==> src/rtl/ha_ow_collector.sv <==
// Output-wrapper collector: a DEPTH-entry FIFO between the output-wrapper stage and its consumer,
// with a sticky overflow flag for words offered while full.
module ha_ow_collector #(
  parameter int DATA_BW = 32,
  parameter int DEPTH   = 4
) (
  input  logic                       clk,
  input  logic                       rst,
  input  logic [DATA_BW-1:0]         in_data,
  input  logic                       in_valid,
  output logic                       in_ready,
  output logic [DATA_BW-1:0]         out_data,
  output logic                       out_valid,
  input  logic                       out_ready,
  output logic [$clog2(DEPTH):0]     count,
  output logic                       overflow,
  input  logic                       clr_ovf
);

  localparam int AW = $clog2(DEPTH);
  localparam int CW = AW + 1;

  logic [DATA_BW-1:0] mem_q [DEPTH];
  logic [DATA_BW-1:0] mem_d [DEPTH];
  logic [AW-1:0]      wr_ptr_q, wr_ptr_d;
  logic [AW-1:0]      rd_ptr_q, rd_ptr_d;
  logic [CW-1:0]      count_q, count_d;
  logic               ovf_q, ovf_d;
  logic               wr_en, rd_en;

  always_comb begin
    in_ready  = !rst && (count_q < CW'(DEPTH));
    out_valid = (count_q != '0);
    out_data  = out_valid ? mem_q[rd_ptr_q] : '0;
    count     = count_q;
    overflow  = ovf_q;

    wr_en = in_valid && in_ready;
    rd_en = out_valid && out_ready && !rst;

    mem_d    = mem_q;
    wr_ptr_d = wr_ptr_q;
    rd_ptr_d = rd_ptr_q;
    count_d  = count_q;

    if (wr_en) begin
      mem_d[wr_ptr_q] = in_data;
      wr_ptr_d        = wr_ptr_q + AW'(1);
    end
    if (rd_en) begin
      rd_ptr_d = rd_ptr_q + AW'(1);
    end
    case ({wr_en, rd_en})
      2'b10:   count_d = count_q + CW'(1);
      2'b01:   count_d = count_q - CW'(1);
      default: count_d = count_q;
    endcase

    // A rejected offer takes priority over a clear in the same cycle.
    if (in_valid && !in_ready && !rst) begin
      ovf_d = 1'b1;
    end else if (clr_ovf) begin
      ovf_d = 1'b0;
    end else begin
      ovf_d = ovf_q;
    end
  end

  always_ff @(posedge clk) begin
    if (rst) begin
      wr_ptr_q <= '0;
      rd_ptr_q <= '0;
      count_q  <= '0;
      ovf_q    <= 1'b0;
    end else begin
      wr_ptr_q <= wr_ptr_d;
      rd_ptr_q <= rd_ptr_d;
      count_q  <= count_d;
      ovf_q    <= ovf_d;
    end
  end

  always_ff @(posedge clk) begin
    mem_q <= mem_d;
  end

endmodule
==> config.mk <==
export PLATFORM = asap7
export DESIGN_NAME = ha_ow_collector
export DESIGN_NICKNAME = d
export VERILOG_FILES = /design/src/rtl/ha_ow_collector.sv
export SDC_FILE = /design/constraint.sdc
export NUM_CORES = 1
export LEC_CHECK = 0
export ABC_AREA = 1
export ABC_CLOCK_PERIOD_IN_PS = 560
export BUFFER_PORTS_ARGS = -buffer_cell BUFx2_ASAP7_75t_R
export CORE_UTILIZATION = 55
export CORNER = TC
export DETAILED_ROUTE_END_ITERATION = 8
export PLACE_DENSITY_LB_ADDON = 0.25
export SLEW_MARGIN = 20
export SYNTH_ARGS = -nofsm -noshare
export SYNTH_HDL_FRONTEND = slang
export SYNTH_SLANG_ARGS = --single-unit
==> constraint.sdc <==
# times in ps, capacitances in fF
create_clock -name clk -period 560 [get_ports clk]
set_input_delay 112 -clock clk [delete_from_list [all_inputs] [get_ports clk]]
set_output_delay 112 -clock clk [all_outputs]
set_load 1 [all_outputs]
==> flow_summary.yaml, run 1 <==
detailed_routing:
  vias: 5957
  wl_mm: 1.637
  drt-wirelength-per-cell_um: 1.989
  avgViaCountPerCell: 7.238
  first_pass_iters: 4
  drc: 0
  ant_nets: 0
  drt_iter0_drc: 122
power:
  p_int_mw: 0.7417
  power.density_nw_per_um2: 9568
  total_leakage_power_nw: 94.10
  switching_share_pct: 25.98
  total_power_mw: 1.002
  p_sw_mw: 0.2603
  seq_power_share_pct: 45.9
  power.share.clock_pct: 36.5
  p_comb_share_pct: 17.6
  ir_worst_vdd_mv: 3.054
synthesis:
  ys_types: 23
  yosysTopAreaCell: "DFFHQNx1"
  async_reset_ff_share_pct: 0
  netlist_area_um2: 94.17
  yosysWarnings: 1
  synthFlopType: "DFFHQNx1"
  synth.top_cells.by_area: "DFFHQNx1 (42%), OAI21x1 (17%), AO21x1 (12%)"
  synthCells: 662
  synth_top_area_share_pct: 42.11
  ys_seq_area_share_pct: 42.11
  yosys_register_bits: 136
  synthesis.nets: 699
  avgSynthCellArea_um2: 0.1423
run:
  drv_cap: 0
cts:
  cts_hold_buffers: 0
  clk_pin_slew_worst_paths_ps: 15
  htree_levels: 4
  cts_buffer_depth: 2
  cts_setup_buffers: 0
  cts-root-buf: "BUFx4"
  worstSkewPairLatency_ps: 85
  cts.repair.resized: 0
  cts_tree: "done"
  cts.sinks: 136
  cts_made_buffers: 17
critical_path:
  cp-start-kind: "flop"
  critical_path_class: "reg -> out"
  cp_max_fo: 21
  endpoint_kind: "primary output"
  critical_path_arrival_ps: 395
  reg2reg_depth: 6
  worstPathRequired_ps: 448
sta:
  rsz0062_at_grt: "false"
  finClkSkew_ps: 7.043
  fin_crit_ps: 506.9
  setup-tns-final_ps: 0
  post-route-period-util_pct: 90.53
  maxSlewViolCount: 0
  maxClockFrequency_mhz: 1973
  final.setup.worst_slack_ps: 53.05
  tightest_slew_ps: 240.7
  setup_viol: 0
  max_slew_margin_pct: 24.79
  hold_ws_ps: 50.82
  hold_viol: 0
floorplan:
  core_um2: 168.7
  fp-row-count: 48
  dieArea_um2: 227.6
  die_x_um: 15.09
  ios: 75
  chipHeight_um: 15.09
  start_util_pct: 55.84
grt:
  grtUsageTotal_pct: 9.308
  grt_overflow_total: 0
  grt_max_degree: 67
  grt_pass1_wl_mm: 2.741
  grt_pass1_vias: 5846
placed_design:
  gp_congestion: 0.5281
  dpl_worst_slack_ps: 144.5
  dp_hpwl_mm: 1.087
  dp_cells: 791
  placed_cell_area_um2: 97.92
  port_buffers: 74
run_status:
  status: "complete, no violations"
finish:
  diodes: 0
  seq_area_um2: 39.67
  final_cells: 823
  fin_area_um2: 104.7
  multiInputGateArea_um2: 47.91
  synthToLayoutAreaGrowth_pct: 11.21
  finish.utilization_pct: 62.09
  layout.nets: 751
  drive_gt1_share_pct: 21.60
  final_cell_mix: "OAI21x1 (135), DFFHQNx1 (135), AO21x1 (128)"
  nFillCells: 885
worst_hold_path:
  worst_hold_path_type: "reg -> reg"
  min_path_cells: 1
==> final timing paths <==
kind | slack, ps | start | endpoint
max | 53 | count[2] | out_data[11]
min | 51 | mem_q[47] | mem_q[47]
max reg2reg | 217 | count[2] | mem_q[43]
min reg2reg | 51 | mem_q[47] | mem_q[47]
==> layer usage <==
layer	wire length [um]	track usage, %
M2	630	20.86
M3	817	18.68
M4	144	3.219
M5	45	2.554
M6	0	0
M7	0	0
==> power groups by stage <==
stage               logic, mW  registers [mW]  clock network [mW]
floorplan               0.140           0.463                   0
global placement        0.174           0.467                   0
detailed placement      0.178           0.469                   0
CTS                     0.178           0.461               0.368
global route            0.187           0.464               0.378
finish                  0.176           0.460               0.366
==> critical path, cell delays in order, from the launching register on <==
cell	delay (ps)
DFFHQNx1	80
INVx2	31
NOR2x1	87
BUFx6f	58
AOI21x1	17
BUFx2	23
==> cell type report <==
| type | instances | share of cell area, % |
|---|---|---|
| Multi-Input combinational cell | 460 | 45.75 |
| Timing Repair Buffer | 86 | 6.488 |
| Clock buffer | 28 | 6.223 |
| Clock inverter | 4 | 0.2784 |
| Sequential cell | 136 | 37.88 |
| Inverter | 13 | 0.7100 |
| Tap cell | 96 | 2.673 |
==> cells by family after synthesis <==
kind of cell,share of synthesized area (%)
DFF,42.11
buffers and inverters,7.013
and+or+nand+nor,17.25
AOI/OAI and AO/OA,33.63
==> sequential cells by signal (all words and copies together), names as in the netlist <==
signal,cells
count,3
rd_ptr_q,2
overflow,1
wr_ptr_q,2
mem_q,128
==> synth_stat cells (2+ instances only) <==
cell type,count
AO21x1,128
BUFx3,12
NAND2x2,30
DFFHQNx1,136
BUFx2,27
NOR2x1,5
AOI21x1,38
NOR2x2,2
BUFx6f,7
AND3x1,4
OAI21x1,135
NAND3x1,5
INVx1,11
NAND2x1,107
BUFx12f,7
Power figures use the tool's default switching activity.
==> run 2: changes to the inputs <==
Settings changed: CORE_UTILIZATION 55 to 56.
==> run 2 against run 1 <==
  * Worst hold slack worse by 0.40 ps
  * Clock skew fell by 2.1 ps
  * Routed wire length is 2.2% lower
  * Die area shrank 1.6%
  * Final cell count down 0.24%
  * Sequential share of layout area grew 0.59 points
  * Non-clock buffer count is the same
  * Largest cell class unchanged
==> flow_summary.yaml, run 2 (synthesis gave the netlist of run 1 again) <==
run_status:
  status: "complete, no violations"
power:
  total_leakage_power_nw: 91.45
  power.density_nw_per_um2: 8957
  total_power_mw: 0.9237
  ir_worst_vdd_mv: 2.639
cts:
  cts.repair.resized: 0
  htree_levels: 4
  cts_made_buffers: 17
  cts_hold_buffers: 0
  worstSkewPairLatency_ps: 82
  cts-root-buf: "BUFx4"
  cts_tree: "done"
  cts.sinks: 136
  cts_setup_buffers: 0
  cts_buffer_depth: 2
  clk_pin_slew_worst_paths_ps: 14
run:
  drv_cap: 0
sta:
  hold_viol: 0
  final.setup.worst_slack_ps: 48.30
  maxClockFrequency_mhz: 1954
  max_slew_margin_pct: 25.41
  tightest_slew_ps: 238.7
  finClkSkew_ps: 4.924
  fin_crit_ps: 511.7
  maxSlewViolCount: 0
  setup-tns-final_ps: 0
  rsz0062_at_grt: "false"
  post-route-period-util_pct: 91.38
  setup_viol: 0
finish:
  finish.utilization_pct: 62.97
  final_cell_mix: "OAI21x1 (135), DFFHQNx1 (135), AO21x1 (128)"
  largest_reg_flops: 128
  layout.nets: 751
  nFillCells: 865
  drive_gt1_share_pct: 21.60
  top_register: "mem_q"
  synthToLayoutAreaGrowth_pct: 9.506
  diodes: 0
  final_cells: 821
floorplan:
  ios: 75
  core_um2: 163.8
  fp-row-count: 47
  die_x_um: 14.97
  dieArea_um2: 224.0
  chipHeight_um: 14.97
  start_util_pct: 57.50
detailed_routing:
  drc: 0
  wl_mm: 1.601
  first_pass_iters: 3
  ant_nets: 0
  drt_iter0_drc: 64
  drt-wirelength-per-cell_um: 1.950
  vias: 5878
  avgViaCountPerCell: 7.160
critical_path:
  cp-start-kind: "flop"
  worstPathCellList: "INVx2 -> NOR2x1 -> BUFx6f -> AOI21x1 -> BUFx2"
  endpoint_kind: "primary output"
  cp_max_fo: 19
  critical_path_class: "reg -> out"
  slowest_stage: "NOR2x1"
  critical_path_arrival_ps: 400
  worstPathRequired_ps: 448
  reg2reg_depth: 6
  cp_slowest_stage_delay_ps: 97
worst_hold_path:
  worst_hold_path_type: "reg -> reg"
  min_path_cells: 1
grt:
  grt_pass1_vias: 5844
  grt_overflow_total: 0
  grt_max_degree: 67
  grt_pass1_wl_mm: 2.702
  grtUsageTotal_pct: 9.145
placed_design:
  gp_congestion: 0.5454
  dp_cells: 789
  dpl_worst_slack_ps: 142.8
  port_buffers: 74
  dp_hpwl_mm: 1.108
run 2: changes by cell type in the layout (fill, tap and decap cells not counted):
cell	change
BUFx4f	+2
BUFx6f	+1
BUFx10	+1
BUFx2	+2
BUFx24	-5
BUFx3	-1
run 2: worst max-delay path, delay by kind of cell (launching register included):
family	cells	cell delay (ps)
compound gates	1	15
buf+inv	3	112
flops	1	79
simple gates	1	97
run 2: report_power, final:
part	internal (mW)	leakage, nW	switching [mW]
clock network	0.177	7.38	0.110
logic	0.0867	53.2	0.0899
registers	0.407	30.9	0.0527
run 2: final timing paths:
path / start / to / slack [ps]
max: count[2] / out_data[29] / 48
min: mem_q[20] / mem_q[20] / 50
max reg2reg: count[2] / mem_q[71] / 211
min reg2reg: mem_q[20] / mem_q[20] / 50
run 2: layout make-up:
class | instances | area (um^2) | area share [%]
Multi-Input combinational cell | 460 | 47.91 | 46.46
Sequential cell | 136 | 39.67 | 38.47
Timing Repair Buffer | 86 | 6.853 | 6.645
Clock buffer | 28 | 4.913 | 4.765
Tap cell | 94 | 2.741 | 2.658
Inverter | 13 | 0.7436 | 0.7211
Clock inverter | 4 | 0.2916 | 0.2828
run 2: per-stage QoR:
| step | hold WS [ps] | area (um^2) |
|---|---|---|
| 2_1_floorplan | 49.22 | 94.17 |
| 3_3_place_gp | 50.44 | 97.63 |
| 3_5_place_dp | 50.92 | 97.92 |
| 4_1_cts | 50.99 | 103.1 |
| 5_1_grt | 51.36 | 103.1 |
| 6_report | 50.42 | 103.1 |
run 2: layer usage:
metal,vias up,global-route usage [%],wire [um],share of wire [%]
M2,3206,19.85,601,38
M3,264,18.55,816,51
M7,-,0,0,0
M1,2351,-,-,-
M4,57,3.547,140,8.7
M5,0,2.581,42,2.6
M6,0,0,0,0
==> run 3: changes to the inputs <==
--- a/config.mk
+++ b/config.mk
@@ -9,4 +9,5 @@
 export ABC_CLOCK_PERIOD_IN_PS = 560
 export BUFFER_PORTS_ARGS = -buffer_cell BUFx2_ASAP7_75t_R
+export CORE_ASPECT_RATIO = 1.5
 export CORE_UTILIZATION = 56
 export CORNER = TC
==> constraint.sdc (replaced) <==
# times in ps, capacitances in fF
create_clock -name clk -period 560 [get_ports clk]
set_input_delay 112 -clock clk [delete_from_list [all_inputs] [get_ports clk]]
set_output_delay 112 -clock clk [all_outputs]
set_load 10 [all_outputs]
==> run 3 against run 2 <==
  * Final cell count is 2.6% higher
  * Fmax is 0.47% higher
  * Register-to-register slack worse by 41 ps
  * Highest routed layer unchanged
  * Flip-flop and latch count stayed put
  * Critical endpoint is now out_data[8]
  * Largest cell class unchanged
  * Critical path type unchanged
  * Combinational power is 30% higher
==> flow_summary.yaml, run 3 (synthesis gave the netlist of run 1 again) <==
sta:
  setup-tns-final_ps: 0
  tightest_slew_ps: 193.2
  hold_viol: 0
  setup_viol: 0
  rsz0062_at_grt: "false"
  fin_crit_ps: 509.3
  maxClockFrequency_mhz: 1963
  max_slew_margin_pct: 39.61
  finClkSkew_ps: 5.395
  maxSlewViolCount: 0
  post-route-period-util_pct: 90.95
critical_path:
  endpoint_kind: "primary output"
  critical_path_arrival_ps: 397
  critical_path_class: "reg -> out"
  rrSetupSlack_ps: 170
  worstPathRequired_ps: 448
  cp-start-kind: "flop"
  cp_max_fo: 24
run_status:
  status: "complete, no violations"
finish:
  largest_reg_flops: 128
  diodes: 0
  synthToLayoutAreaGrowth_pct: 10.71
  top_register: "mem_q"
  final_cells: 842
  layout.nets: 750
  nFillCells: 880
  drive_gt1_share_pct: 21.49
  final_cell_mix: "OAI21x1 (135), DFFHQNx1 (135), AO21x1 (128)"
worst_hold_path:
  worst_hold_path_type: "reg -> reg"
placed_design:
  port_buffers: 74
  dp_hpwl_mm: 1.105
  gp_congestion: 0.5045
  dp_cells: 810
cts:
  cts_made_buffers: 17
  worstSkewPairLatency_ps: 84
  cts_setup_buffers: 0
  cts_buffer_depth: 2
  htree_levels: 4
  cts.repair.resized: 0
  clk_pin_slew_worst_paths_ps: 15
  cts_tree: "done"
  cts.sinks: 136
  cts-root-buf: "BUFx4"
  cts_hold_buffers: 0
floorplan:
  dieArea_um2: 225.1
  fp-row-count: 58
  ios: 75
  core_um2: 164.9
  die_x_um: 12.59
  start_util_pct: 57.11
  chipHeight_um: 17.88
detailed_routing:
  ant_nets: 0
  wl_mm: 1.625
  drc: 0
  drt_iter0_drc: 44
  drt-wirelength-per-cell_um: 1.930
  first_pass_iters: 3
  vias: 5871
  avgViaCountPerCell: 6.973
power:
  p_comb_share_pct: 22.9
  p_sw_mw: 0.3143
  switching_share_pct: 31.29
  power.share.clock_pct: 31.3
  ir_worst_vdd_mv: 3.583
  total_leakage_power_nw: 92.42
  p_int_mw: 0.6901
  seq_power_share_pct: 45.8
  power.density_nw_per_um2: 9634
grt:
  grtUsageTotal_pct: 9.134
  grt_pass1_vias: 5901
  grt_pass1_wl_mm: 2.714
  grt_max_degree: 67
  grt_overflow_total: 0
run:
  drv_cap: 0
-- run 3: cell types whose count changed in the layout (fill, tap and decap cells not counted) --
cell    change
BUFx2       -1
BUFx24      +2
BUFx3       -1
BUFx4f      -3
BUFx6f      -1
INVx3       +1
INVx5       +2
-- run 3: worst paths after layout --
path | start | depth (start not counted) | to
worst max-delay path | count[2] | 5 | out_data[8]
worst min-delay path | mem_q[123] | 1 | mem_q[123]
worst max register to register | count[2] | 6 | mem_q[11]
worst min register to register | mem_q[123] | 1 | mem_q[123]
-- run 3: stage by stage --
step,instance area [um^2],power (mW),util [%],setup WS (ps),hold WS [ps]
6_report,104.3,1.005,63.23,50.67,50.71
5_1_grt,104.3,1.031,63.23,34.04,51.48
4_1_cts,104.3,1.010,63.23,50.58,51.03
3_5_place_dp,98.53,0.7017,59.75,126.2,50.93
3_3_place_gp,98.24,0.6950,59.58,131.2,50.45
2_1_floorplan,94.17,0.6558,-,187.0,49.22
-- run 3: critical path: stages, from the launching register on --
cell and delay, ps:
DFFHQNx1 78, INVx2 34, NOR2x1 63, BUFx6f 54
AOI21x1 26, BUFx2 42
-- run 3: layer usage --
| metal | track usage [%] | vias up | wire length (um) |
|---|---|---|---|
| M1 | - | 2349 | - |
| M2 | 17.21 | 3249 | 557 |
| M3 | 21.12 | 209 | 919 |
| M4 | 2.697 | 64 | 93 |
| M5 | 3.019 | 0 | 54 |
| M6 | 0 | 0 | 0 |
| M7 | 0 | - | 0 |
-- run 3: final cells by class --
type	instances	area (um^2)	area share, %
multi-input cells	460	47.91	45.95
clock inverters	7	0.5686	0.5454
clock buffers	25	5.161	4.950
repair buffers	85	6.823	6.545
flip-flops and latches	136	39.67	38.05
well taps	116	3.383	3.244
inverters	13	0.7436	0.7132
-- run 3: power by group through the flow --
stage	registers, mW	logic [mW]	clock network, mW
6_report	0.460	0.230	0.314
5_1_grt	0.464	0.241	0.326
4_1_cts	0.460	0.233	0.317
3_5_place_dp	0.469	0.232	0
3_3_place_gp	0.467	0.228	0
2_1_floorplan	0.463	0.193	0
